File: config.mk
export PLATFORM = ihp-sg13g2
export DESIGN_NAME = board_input_port_flat
export DESIGN_NICKNAME = d
export VERILOG_FILES = /design/src/rtl/board_io_pkg.sv /design/src/rtl/board_input_port_if.sv /design/src/rtl/input_debouncer.sv /design/src/rtl/board_input_port.sv /design/src/flat_wrapper.sv
export SDC_FILE = /design/constraint.sdc
export NUM_CORES = 1
export LEC_CHECK = 0
export BUFFER_PORTS_ARGS = -buffer_cell sg13g2_buf_2
export CAP_MARGIN = 20
export CELL_PAD_IN_SITES_DETAIL_PLACEMENT = 1
export CELL_PAD_IN_SITES_GLOBAL_PLACEMENT = 1
export CORE_MARGIN = 20
export CORE_UTILIZATION = 26
export CTS_BUF_LIST = sg13g2_buf_4
export CTS_CLUSTER_DIAMETER = 80
export DETAILED_ROUTE_END_ITERATION = 10
export PLACE_DENSITY_LB_ADDON = 0.12
export SLEW_MARGIN = 20
export SYNTH_ARGS = -nofsm -noshare
export SYNTH_HDL_FRONTEND = slang
export SYNTH_SLANG_ARGS = --single-unit
File: constraint.sdc
create_clock -name clk -period 1.65 [get_ports clk]
set_clock_uncertainty 0.1 [all_clocks]
set_input_delay 0.2475 -clock clk [delete_from_list [all_inputs] [get_ports clk]]
set_output_delay 0.2475 -clock clk [all_outputs]
set_load 0.02 [all_outputs]
File: src/rtl/board_io_pkg.sv
`default_nettype none
// +----------------------------------------------------------------------+
// | board_io_pkg                                                         |
// | Register map, widths and helpers shared by the board input port.     |
// | Revision: 1.0                                                        |
// +----------------------------------------------------------------------+
package board_io_pkg;

   localparam int BIP_DATA_W  = 32;
   localparam int BIP_COUNT_W = 16;
   localparam int BIP_ADDR_W  = 2;

   localparam logic [BIP_ADDR_W-1:0] BIP_ADDR_LEVEL = 2'd0;
   localparam logic [BIP_ADDR_W-1:0] BIP_ADDR_RISE  = 2'd1;
   localparam logic [BIP_ADDR_W-1:0] BIP_ADDR_FALL  = 2'd2;
   localparam logic [BIP_ADDR_W-1:0] BIP_ADDR_COUNT = 2'd3;

   typedef logic [BIP_DATA_W-1:0]  bip_data_t;
   typedef logic [BIP_COUNT_W-1:0] bip_count_t;

   // Number of set bits in a vector of up to 16 inputs.
   function automatic bip_count_t bip_popcount(input logic [15:0] v);
      bip_count_t n;
      n = '0;
      for (int i = 0; i < 16; i++) begin
         n = n + BIP_COUNT_W'(v[i]);
      end
      return n;
   endfunction

endpackage
`default_nettype wire

File: src/rtl/board_input_port_if.sv
`default_nettype none
// +----------------------------------------------------------------------+
// | board_input_port_if                                                  |
// | Read-only register port between the CPU load path and the inputs.    |
// | Revision: 1.0                                                        |
// +----------------------------------------------------------------------+
interface board_input_port_if;
   import board_io_pkg::*;

   logic                  rd_en;
   logic [BIP_ADDR_W-1:0] rd_addr;
   logic [BIP_DATA_W-1:0] rd_data;
   logic                  rd_valid;

   modport master (
      output rd_en,
      output rd_addr,
      input  rd_data,
      input  rd_valid
   );

   modport slave (
      input  rd_en,
      input  rd_addr,
      output rd_data,
      output rd_valid
   );

endinterface
`default_nettype wire

File: src/rtl/input_debouncer.sv
`default_nettype none
// +----------------------------------------------------------------------+
// | input_debouncer                                                      |
// | Two-flop synchronizer plus counter debounce for one raw board input. |
// | Revision: 1.0                                                        |
// +----------------------------------------------------------------------+
module input_debouncer
   import board_io_pkg::*;
#(
   parameter int DEBOUNCE_CYCLES = 50000
)
(
   input  logic clk,
   input  logic reset,
   input  logic pin_i,
   output logic level,
   output logic rise_pulse,
   output logic fall_pulse
);

   localparam int              CNT_W      = $clog2(DEBOUNCE_CYCLES + 1);
   localparam logic [CNT_W-1:0] c_CNT_LAST = CNT_W'(DEBOUNCE_CYCLES - 1);

   logic             sync1_q;
   logic             sync2_q;
   logic             stable_q;
   logic             stable_d;
   logic [CNT_W-1:0] cnt_q;
   logic [CNT_W-1:0] cnt_d;
   logic             differs;
   logic             settle;

   // settle marks the edge on which the counter would reach DEBOUNCE_CYCLES.
   always_comb begin
      differs  = (sync2_q != stable_q);
      settle   = differs && (cnt_q == c_CNT_LAST);
      stable_d = stable_q;
      cnt_d    = '0;
      if (settle) begin
         stable_d = sync2_q;
      end else if (differs) begin
         cnt_d = cnt_q + 1'b1;
      end
   end

   always_ff @(posedge clk) begin
      if (reset) begin
         sync1_q  <= 1'b0;
         sync2_q  <= 1'b0;
         stable_q <= 1'b0;
         cnt_q    <= '0;
      end else begin
         sync1_q  <= pin_i;
         sync2_q  <= sync1_q;
         stable_q <= stable_d;
         cnt_q    <= cnt_d;
      end
   end

   assign level      = stable_q;
   assign rise_pulse = settle &  sync2_q;
   assign fall_pulse = settle & ~sync2_q;

endmodule
`default_nettype wire

File: src/rtl/board_input_port.sv
`default_nettype none
// +----------------------------------------------------------------------+
// | board_input_port                                                     |
// | Debounced buttons/switches with sticky edge flags and press counter, |
// | read through a small register port. BOARD_INPUT_IRQ_EN adds irq.     |
// | Revision: 1.0                                                        |
// +----------------------------------------------------------------------+
module board_input_port
   import board_io_pkg::*;
#(
   parameter int N_IN            = 4,
   parameter int DEBOUNCE_CYCLES = 50000
)
(
   input  logic                clk,
   input  logic                reset,
   input  logic [N_IN-1:0]     pin_in,
   board_input_port_if.slave   bus
`ifdef BOARD_INPUT_IRQ_EN
   ,
   output logic                irq
`endif
);

   logic [N_IN-1:0] level;
   logic [N_IN-1:0] rise_pulse;
   logic [N_IN-1:0] fall_pulse;

   logic [N_IN-1:0] rise_q;
   logic [N_IN-1:0] rise_d;
   logic [N_IN-1:0] fall_q;
   logic [N_IN-1:0] fall_d;
   bip_count_t      count_q;
   bip_count_t      count_d;
   bip_data_t       rd_data_q;
   bip_data_t       rd_data_d;
   logic            rd_valid_q;

   generate
      for (genvar g = 0; g < N_IN; g++) begin : g_bit
         input_debouncer #(
            .DEBOUNCE_CYCLES (DEBOUNCE_CYCLES)
         ) u_debouncer (
            .clk        (clk),
            .reset      (reset),
            .pin_i      (pin_in[g]),
            .level      (level[g]),
            .rise_pulse (rise_pulse[g]),
            .fall_pulse (fall_pulse[g])
         );
      end
   endgenerate

   // A read returns the pre-edge flags; a same-edge event is OR-ed back in after the clear.
   always_comb begin
      rise_d    = rise_q;
      fall_d    = fall_q;
      rd_data_d = rd_data_q;
      if (bus.rd_en) begin
         case (bus.rd_addr)
            BIP_ADDR_LEVEL: rd_data_d = BIP_DATA_W'(level);
            BIP_ADDR_RISE: begin
               rd_data_d = BIP_DATA_W'(rise_q);
               rise_d    = '0;
            end
            BIP_ADDR_FALL: begin
               rd_data_d = BIP_DATA_W'(fall_q);
               fall_d    = '0;
            end
            default:       rd_data_d = BIP_DATA_W'(count_q);
         endcase
      end
      rise_d  = rise_d | rise_pulse;
      fall_d  = fall_d | fall_pulse;
      count_d = count_q + bip_popcount(16'(rise_pulse));
   end

   always_ff @(posedge clk) begin
      if (reset) begin
         rise_q     <= '0;
         fall_q     <= '0;
         count_q    <= '0;
         rd_data_q  <= '0;
         rd_valid_q <= 1'b0;
      end else begin
         rise_q     <= rise_d;
         fall_q     <= fall_d;
         count_q    <= count_d;
         rd_data_q  <= rd_data_d;
         rd_valid_q <= bus.rd_en;
      end
   end

   assign bus.rd_data  = rd_data_q;
   assign bus.rd_valid = rd_valid_q;

`ifdef BOARD_INPUT_IRQ_EN
   logic irq_q;

   always_ff @(posedge clk) begin
      if (reset) begin
         irq_q <= 1'b0;
      end else begin
         irq_q <= |rise_q;
      end
   end

   assign irq = irq_q;
`endif

endmodule
`default_nettype wire
File: src/flat_wrapper.sv
// flat-port wrapper written by rule: the top's interface ports become plain ports
module board_input_port_flat import board_io_pkg::*;
#(
   parameter int N_IN            = 4,
   parameter int DEBOUNCE_CYCLES = 50000
)
  (clk, reset, pin_in, bus_rd_en, bus_rd_addr, bus_rd_data, bus_rd_valid);
  board_input_port_if bus_i ();
  input  logic clk;
  input  logic reset;
  input  logic [N_IN-1:0] pin_in;
  input wire logic [$bits(bus_i.rd_en)-1:0] bus_rd_en;
  input wire logic [$bits(bus_i.rd_addr)-1:0] bus_rd_addr;
  output wire logic [$bits(bus_i.rd_data)-1:0] bus_rd_data;
  output wire logic [$bits(bus_i.rd_valid)-1:0] bus_rd_valid;
  assign bus_i.rd_en = bus_rd_en;
  assign bus_i.rd_addr = bus_rd_addr;
  assign bus_rd_data = bus_i.rd_data;
  assign bus_rd_valid = bus_i.rd_valid;
  board_input_port #(.N_IN(N_IN), .DEBOUNCE_CYCLES(DEBOUNCE_CYCLES)) u_core (.clk(clk), .reset(reset), .pin_in(pin_in), .bus(bus_i));
endmodule
# Yosys cells after proc, flatten, opt, wreduce, memory -nomap -nowiden
# Index checks and enable logic that the tools add are counted.
dict set report word_totals {
  wordCells 71
  reg_bits 133
  inputBits 9
}
dict set report op_classes {
  n_reduce_logical 9
  eq_ne 10
  n_mux 5
  add_sub_neg 8
  bitwise 18
}
# cell n
set ops {}
lappend ops {{adder 16 x 1 -> 16 bit, second input constant} 4}
lappend ops {{== test 16 bit, second input constant} 4}
lappend ops {{one-hot mux 16 bit (3 select lines)} 1}
lappend ops {{adder 16 x 1 -> 16 bit} 2}
lappend ops {{adder 16 bit} 1}
lappend ops {{2-to-1 mux 4 bit} 4}
lappend ops {{OR reduction 3 bit} 4}
lappend ops {{bitwise AND 1 bit} 8}
lappend ops {{inverter 1 bit} 8}
lappend ops {{OR 4 bit} 2}
lappend ops {{logical AND 1 bit} 4}
lappend ops {{inequality test 1 bit} 4}
lappend ops {{adder 1 x 1 -> 2 bit} 1}
lappend ops {{== test 2 x 1 -> 1 bit, second input constant} 1}
lappend ops {{== test 2 bit, second input constant} 1}
lappend ops {{logical NOT 2 bit} 1}

# Longest topological paths before layout
# Gate-level depths: netlist of run 1.
dict set report depth {
  depth_word 7
  mapped_depth 12
  depth_no_buf 8
}

# Modules after synthesis
# Synthesis of run 1 repeated with hierarchy kept, for this count alone.
dict set report hier_totals {
  hier_cells 634
  hier_area_um2 10967.6
}
# module instances area_each_um2 cells_per_inst seq_area_each_um2
set modules_own_cells {}
lappend modules_own_cells {input_debouncer 4 1740.0 100 930.8}
lappend modules_own_cells {board_input_port 1 4007.5 234 2008.5}

# Worst setup path before layout of run 1
# Ideal clock, no wire load.
dict set report synth_path {
  path_type {flip-flop to flip-flop}
  start {register u_core.g_bit[2].u_debouncer.cnt_q[0]}
  end {register u_core.count_q[13]}
  required_ns 1.425
  path_stages_with_launch 13
  slack_ns -0.030
  arrival_time_ns 1.455
  setup_time_ns 0.125
  synth_period_minus_slack_ns 1.680
  cell_sequence {dfrbpq_1 > buf_8 > nand4_1 > nor4_2 > and4_1 > buf_8 > o21ai_1 > nand4_1 > buf_4 > buf_16 > nand4_1 > or3_1 > a21oi_2}
}
dict set report synth_via {
  elab_chain_len 6
}
# element line
set synth_lines {}
lappend synth_lines {{start, declared} input_debouncer.sv:28} ;# logic [CNT_W-1:0] cnt_q;
lappend synth_lines {{start signal, assigned} input_debouncer.sv:56} ;# cnt_q <= cnt_d;
lappend synth_lines {{== test 16 bit} input_debouncer.sv:36} ;# settle = differs && (cnt_q == c_CNT_LAST);
lappend synth_lines {{logical AND 1 bit} input_debouncer.sv:36}
lappend synth_lines {{bitwise AND 1 bit} input_debouncer.sv:61} ;# assign rise_pulse = settle & sync2_q;
lappend synth_lines {{adder 16 x 1 -> 16 bit (2 in series)} board_io_pkg.sv:26} ;# n = n + BIP_COUNT_W'(v[i]);
lappend synth_lines {{adder 16 bit} board_input_port.sv:75} ;# count_d = count_q + bip_popcount(16'(rise_pulse));
lappend synth_lines {{end signal, assigned} board_input_port.sv:88} ;# count_q <= count_d;
lappend synth_lines {{end, declared} board_input_port.sv:33} ;# bip_count_t count_q;
# Every way passes these cells.
# A chain may end at the register's enable or synchronous reset.

# Worst setup path in the final report of run 1
dict set report layout_path {
  start {register u_core.g_bit[2].u_debouncer.cnt_q[3]}
  end {register u_core.count_q[6]}
}
# The elaborated chain is that of the path after synthesis.

==> impl_metrics.ini, run 1 <==
[cts]
path_clk_slew_ns = 0.04
cts.htree.levels = 5
cts_root_buf = buf_4
cts_tree = done
ctsLongestPathBuffers = 3
cts_sinks = 117
clk_latency_ns = 0.39
cts_buffers = 49

[pwr]
p_int_uw = 4980
p_sw_frac = 0.155
p_seq_frac = 0.653
power_density_nw_per_um2 = 439
power_uw = 5900
p_sw_uw = 914
vdd_drop_max_v = 0.00587
clkPwrFrac = 0.325
p_comb_frac = 0.023
leakage_uw = 1.68

[setup_path]
path_delay_family = simple AND/OR/NAND/NOR gates
crit_buf_inv = 4
required_ns = 1.80
crit_path_start_kind = flop
critPathSlowestCell = and4_2
arrival_ns = 1.92
critPathLaunch = u_core.g_bit[2].u_debouncer.cnt_q[3]
end_kind = flop
worst_path_largest_cell_delay_ns = 0.25
crit_type = reg2reg
critPathMaxFanout = 8
crit_chain = nand4_1 -> buf_2 -> nor4_2 -> and4_2 -> o21ai_1 -> buf_1 -> a22oi_1 -> a21oi_2 -> buf_8 -> buf_2 -> or3_1 -> a21oi_1
r2r-start = u_core.g_bit[2].u_debouncer.cnt_q[3]
crit_path_frequent_cell = buf_2

[synthesis]
ys_warn_count = 1
synth.top_cell.area_share = 0.531
synth.distinct_cells = 38
synth_area_um2 = 10800
ys_seq_area_frac = 0.531
synthFlopType = dfrbpq_1
syn-mean-instance-area_um2 = 17.6
yosys.area.top_type = dfrbpq_1
syn_inst = 612
yosysMostFrequentCell = dfrbpq_1
synth_common_cells = dfrbpq_1, nor2_1, buf_1
synth_area_leaders = dfrbpq_1, nor2_1, xnor2_1
synth_seq_cells = 117

[timing]
fmax_mhz = 567
drv_fanout = 1
drv_slew = 0
fin_ws_ns = -0.114
finalHoldViolations = 0
worst_pin_slew_ns = 0.351
setup_tns_ns = -1.41
fin_crit_sh = 1.07
slew_headroom = 0.860
rsz0062_at_grt = yes
finalSetupViolCount = 15
fin_crit_ns = 1.76

[place]
place_hpwl_um = 15100
placed_cells = 832
port_buffers = 25
pre_cts_ws_ns = -0.194
gp_congestion = 0.462

[grt]
grt_usage = 0.0473
grt_pass1_wl_um = 32700
grt_start_max_net_pins = 17
antenna_found_initial = 0
grt_pass1_vias = 5159
overflow = 0

[hold_path]
hold_path_class = in2reg
hp-start = reset

[cells_and_area]
finalNetCount = 907
multi_input_area_um2 = 4490
area_delta_synth_final_pct = 24.5
antennaDiodeCount = 0
drive_gt1_frac = 0.152
seqCellArea_um2 = 5740
finalNonFillerCells = 907
fill_cells = 2967

[drt]
drt_wl_total_um = 20000
viasPerCell = 5.09
drc = 0
ant_nets = 0
drtIter0Drc = 109
vias = 4614
drtPass1Iterations = 4
wl_per_cell_um = 22.1

[job]
drv_cap = 0

[floorplan]
die_h_um = 244
core_area_um2 = 40800
rows = 53
n_tap_cell = 0
die_w_um = 244
dieArea_um2 = 59400
initial_utilization = 0.265
ios = 42

[run_status]
outcome = complete, but fails checks
violations = fanout limit, setup timing
## layout by cell type (no fill, tap or decap), types with 9 or more instances in the layout
cell type,count
a21oi_1,19
a21oi_2,9
a22oi_1,16
buf_1,102
buf_2,41
buf_4,52
dfrbpq_1,115
inv_1,30
nand2_1,36
nand3_1,21
nand4_1,17
nor2_1,105
nor2b_1,21
o21ai_1,18
or3_1,16
tiehi,117
tielo,16
xnor2_1,38
xor2_1,28
## state kept, by name, indices dropped and copies added (netlist names)
register	flops
u_core.bus.rd_valid	1
u_core.rise_q	4
u_core.bus.rd_data	16
u_core.g_bit.u_debouncer.sync2_q	4
u_core.g_bit.u_debouncer.sync1_q	4
u_core.count_q	16
u_core.fall_q	4
u_core.g_bit.u_debouncer.level	4
u_core.g_bit.u_debouncer.cnt_q	64
## layout make-up
type / instances / share of cell area
flip-flops and latches: 117 / 0.426
multi-input cells: 421 / 0.334
repair buffers: 157 / 0.103
tie cells: 133 / 0.0718
clock buffers: 49 / 0.0529
inverters: 19 / 0.00769
clock inverters: 11 / 0.00445
## worst paths after layout
| kind | end | slack [ns] | depth (start not counted) |
|---|---|---|---|
| hold / removal | u_core.g_bit[0].u_debouncer.level | 0.07 | 3 |
| hold reg to reg | u_core.g_bit[0].u_debouncer.sync2_q | 0.16 | 1 |
| setup reg to reg | u_core.count_q[6] | -0.11 | 12 |
| setup / recovery | u_core.count_q[6] | -0.11 | 12 |
## worst reg2reg max path, stage delays in order, from the launching register on
cell      delay [ns]
dfrbpq_1        0.18
nand4_1         0.11
buf_2           0.11
nor4_2          0.10
and4_2          0.25
o21ai_1         0.10
buf_1           0.08
a22oi_1         0.10
a21oi_2         0.09
buf_8           0.10
buf_2           0.09
or3_1           0.14
a21oi_1         0.07
## routing by layer
metal / up-vias / wire (um) / global-route usage
Metal1: 2596 / - / -
Metal2: 2008 / 11900 / 0.123
Metal3: 10 / 8120 / 0.0717
Metal4: 0 / 34 / 0
Metal5: - / 0 / 0
## what timing repair did
action                                  4_1_cts  5_1_grt
gates resized for setup                      18       14
endpoints found under the setup margin       16       21
setup buffers                                 6        7
pin swaps                                    15       20
hold buffers                                  4        0
hold endpoints to repair                      4        0
gates cloned                                  0        0
## per-stage QoR
stage | cell area [um^2] | utilization | hold slack, ns
floorplan | 11800 | - | 0.146
global placement | 12400 | 0.303 | 0.150
detailed placement | 12400 | 0.303 | 0.154
CTS | 13300 | 0.327 | 0.0616
global route | 13500 | 0.330 | 0.0387
finish | 13500 | 0.330 | 0.0717
## power groups by stage
stage	clock network [uW]	logic (uW)	registers (uW)
finish	1920	133	3850
global route	2150	153	3840
CTS	2000	129	3850
detailed placement	0	123	3890
global placement	0	120	3890
floorplan	0	98.1	3890
## kinds of logic (layout without fill, tap and decap cells)
logic type	after synthesis	count (layout)	share of synthesized area
AO/OA/AOI/OAI	63	63	0.0579
multiplexers	5	5	0.0158
flip-flops	117	117	0.531
buffers and inverters	72	236	0.0608
other	2	133	0.00134
AND/OR/NAND/NOR	287	287	0.245
XOR/XNOR	66	66	0.0887
Power figures use the tool's default switching activity.
==> inputs of run 2 (changes only) <==
--- a/config.mk
+++ b/config.mk
@@ -5,6 +5,7 @@
 export SDC_FILE = /design/constraint.sdc
 export NUM_CORES = 1
 export LEC_CHECK = 0
+export ABC_AREA = 1
 export BUFFER_PORTS_ARGS = -buffer_cell sg13g2_buf_2
 export CAP_MARGIN = 20
 export CELL_PAD_IN_SITES_DETAIL_PLACEMENT = 1
==> run 2 against run 1 <==
  * The flow still finishes with violations (fanout limit, setup timing)
  * Utilization up 5.4 points
  * Routed wire length is 18% higher
  * Count of clock-buffer cells in the layout did not move
  * Global-route usage up 0.85 points
  * Sequential cell count did not move
  * Synthesized cell count is 16% higher
  * Critical path type unchanged
  * Critical endpoint is now u_core.rise_q[0]
  * Area after synthesis decreased by 2.7%
  * Sequential power hardly changed
  * Combinational power is 32% higher
  * Worst hold slack improved by 0.087 ns
==> impl_metrics.ini, run 2 <==
[synthesis]
synth_area_leaders = dfrbpq_1, nor2_1, nand2_1
synth.distinct_cells = 31
syn-mean-instance-area_um2 = 14.8
syn_inst = 708
ys_warn_count = 1
yosysMostFrequentCell = nor2_1
yosys.area.top_type = dfrbpq_1
synth_seq_cells = 117
synth.top_cell.area_share = 0.546
synthFlopType = dfrbpq_1
synth_common_cells = nor2_1, dfrbpq_1, nand2_1
synth_area_um2 = 10500
ys_seq_area_frac = 0.546

[drt]
ant_nets = 0
drtIter0Drc = 195
viasPerCell = 4.73
drt_wl_total_um = 23700
drtPass1Iterations = 4
drc = 0
vias = 5699
wl_per_cell_um = 19.6

[cells_and_area]
finalNetCount = 1205
fill_cells = 2945
final_common_cell = buf_1
antennaDiodeCount = 0
largest_register_ffs = 64
final_cell_mix = buf_1, tiehi, dfrbpq_1
drive_gt1_frac = 0.215
multi_input_area_um2 = 4420
seqCellArea_um2 = 5760
finalNonFillerCells = 1206
largest_register = u_core.g_bit.u_debouncer.cnt_q
area_delta_synth_final_pct = 44.2

[floorplan]
initial_utilization = 0.266
core_area_um2 = 39400
ios = 42
die_h_um = 241
die_w_um = 241
n_tap_cell = 0
rows = 52
dieArea_um2 = 58100

[grt]
antenna_found_initial = 0
grt_start_max_net_pins = 17
grt_pass1_vias = 6300
grt_pass1_wl_um = 38700
overflow = 0
grt_usage = 0.0559

[setup_path]
end_kind = flop
critPathMaxFanout = 2
critPathSlowestCell = dfrbpq_2
crit_type = reg2reg
crit_path_start_kind = flop
crit_path_frequent_cell = buf_1
path_delay_family = buffers and inverters
crit_buf_inv = 24
worst_path_largest_cell_delay_ns = 0.19
required_ns = 1.81
arrival_ns = 2.74

[run_status]
outcome = complete, but fails checks
violations = fanout limit, setup timing

[cts]
cts_root_buf = buf_4
ctsLongestPathBuffers = 3
cts_sinks = 117
clk_latency_ns = 0.39
cts_tree = done
cts.htree.levels = 5
cts_buffers = 49
path_clk_slew_ns = 0.04

[place]
place_hpwl_um = 16900
port_buffers = 25
placed_cells = 1043
gp_congestion = 0.472

[timing]
worst_pin_slew_ns = 0.289
drv_fanout = 1
fin_crit_ns = 2.58
setup_tns_ns = -12.04
drv_slew = 0
rsz0062_at_grt = yes
fmax_mhz = 388
fin_ws_ns = -0.927
slew_headroom = 0.885
finalSetupViolCount = 28
finalHoldViolations = 0
fin_crit_sh = 1.56

[pwr]
leakage_uw = 1.45
vdd_drop_max_v = 0.00847
power_density_nw_per_um2 = 396

[job]
drv_cap = 0

[hold_path]
hold_path_class = reg2reg
-- run 2: changes by cell type in the layout (fill, tap and decap cells not counted), moves of 17 or more --
cell / previous run / this run
buf_1: 102 / 278
inv_1: 30 / 86
nand2_2: 1 / 53
nor3_1: 7 / 53
nor2_2: 1 / 35
xnor2_1: 38 / 5
nand2_1: 36 / 65
xor2_1: 28 / 2
nor2_1: 105 / 84
inv_2: 0 / 18
a21oi_1: 19 / 36
-- run 2: cell type report --
cell class,count,area share
clock buffer,49,0.0470
clock inverter,12,0.00431
inverter,92,0.0352
multi-input combinational,463,0.292
sequential,117,0.380
tie,133,0.0637
timing repair buffer,340,0.177
-- run 2: what timing repair did --
item | 4_1_cts | 5_1_grt
pin swaps | 41 | 42
cloned | 0 | 0
setup buffers | 79 | 38
hold endpoints to repair | 9 | 0
hold buffers | 8 | 0
setup endpoints to repair | 31 | 40
gates resized for setup | 83 | 59
-- run 2: path summary, 6_finish.rpt --
| path | to | cells after the start | start | slack, ns |
|---|---|---|---|---|
| max | u_core.rise_q[0] | 30 | u_core.g_bit[0].u_debouncer.cnt_q[0] | -0.93 |
| min | u_core.g_bit[0].u_debouncer.sync2_q | 1 | u_core.g_bit[0].u_debouncer.sync1_q | 0.16 |
| max reg2reg | u_core.rise_q[0] | 30 | u_core.g_bit[0].u_debouncer.cnt_q[0] | -0.93 |
| min reg2reg | u_core.g_bit[0].u_debouncer.sync2_q | 1 | u_core.g_bit[0].u_debouncer.sync1_q | 0.16 |
-- run 2: through the flow --
step           utilization  hold slack (ns)  area, um^2  total power (uW)  worst slack (ns)
5_1_grt              0.384            0.135       15100              6240             -1.13
4_1_cts              0.375            0.152       14800              6060            -0.766
2_1_floorplan            -            0.146       11500              4030            -0.570
3_5_place_dp         0.330            0.154       13000              4080            -0.799
6_report             0.384            0.159       15100              6000            -0.927
3_3_place_gp         0.330            0.151       13000              4070            -0.662
-- run 2: power by group --
group          internal (uW)  switching [uW]
Clock                   1100             839
Sequential              3870            9.60
Combinational           51.7             124
Total                   5020             973
-- run 2: metal layers --
| layer | wire [um] | global-route usage | vias to the layer above |
|---|---|---|---|
| Metal3 | 8820 | 0.0764 | 45 |
| Metal1 | - | - | 3197 |
| Metal2 | 14600 | 0.156 | 2457 |
| Metal4 | 284 | 0 | 0 |
| Metal5 | 0 | 0 | - |
-- run 2: cell families (layout without fill, tap and decap cells) --
| logic type | count (synthesis) | after routing | synth area share |
|---|---|---|---|
| compound gates | 70 | 70 | 0.0627 |
| simple gates | 386 | 386 | 0.307 |
| buf+inv | 126 | 493 | 0.0734 |
| xor+xnor | 7 | 7 | 0.00967 |
| flops | 117 | 117 | 0.546 |
| other cells | 2 | 133 | 0.00138 |
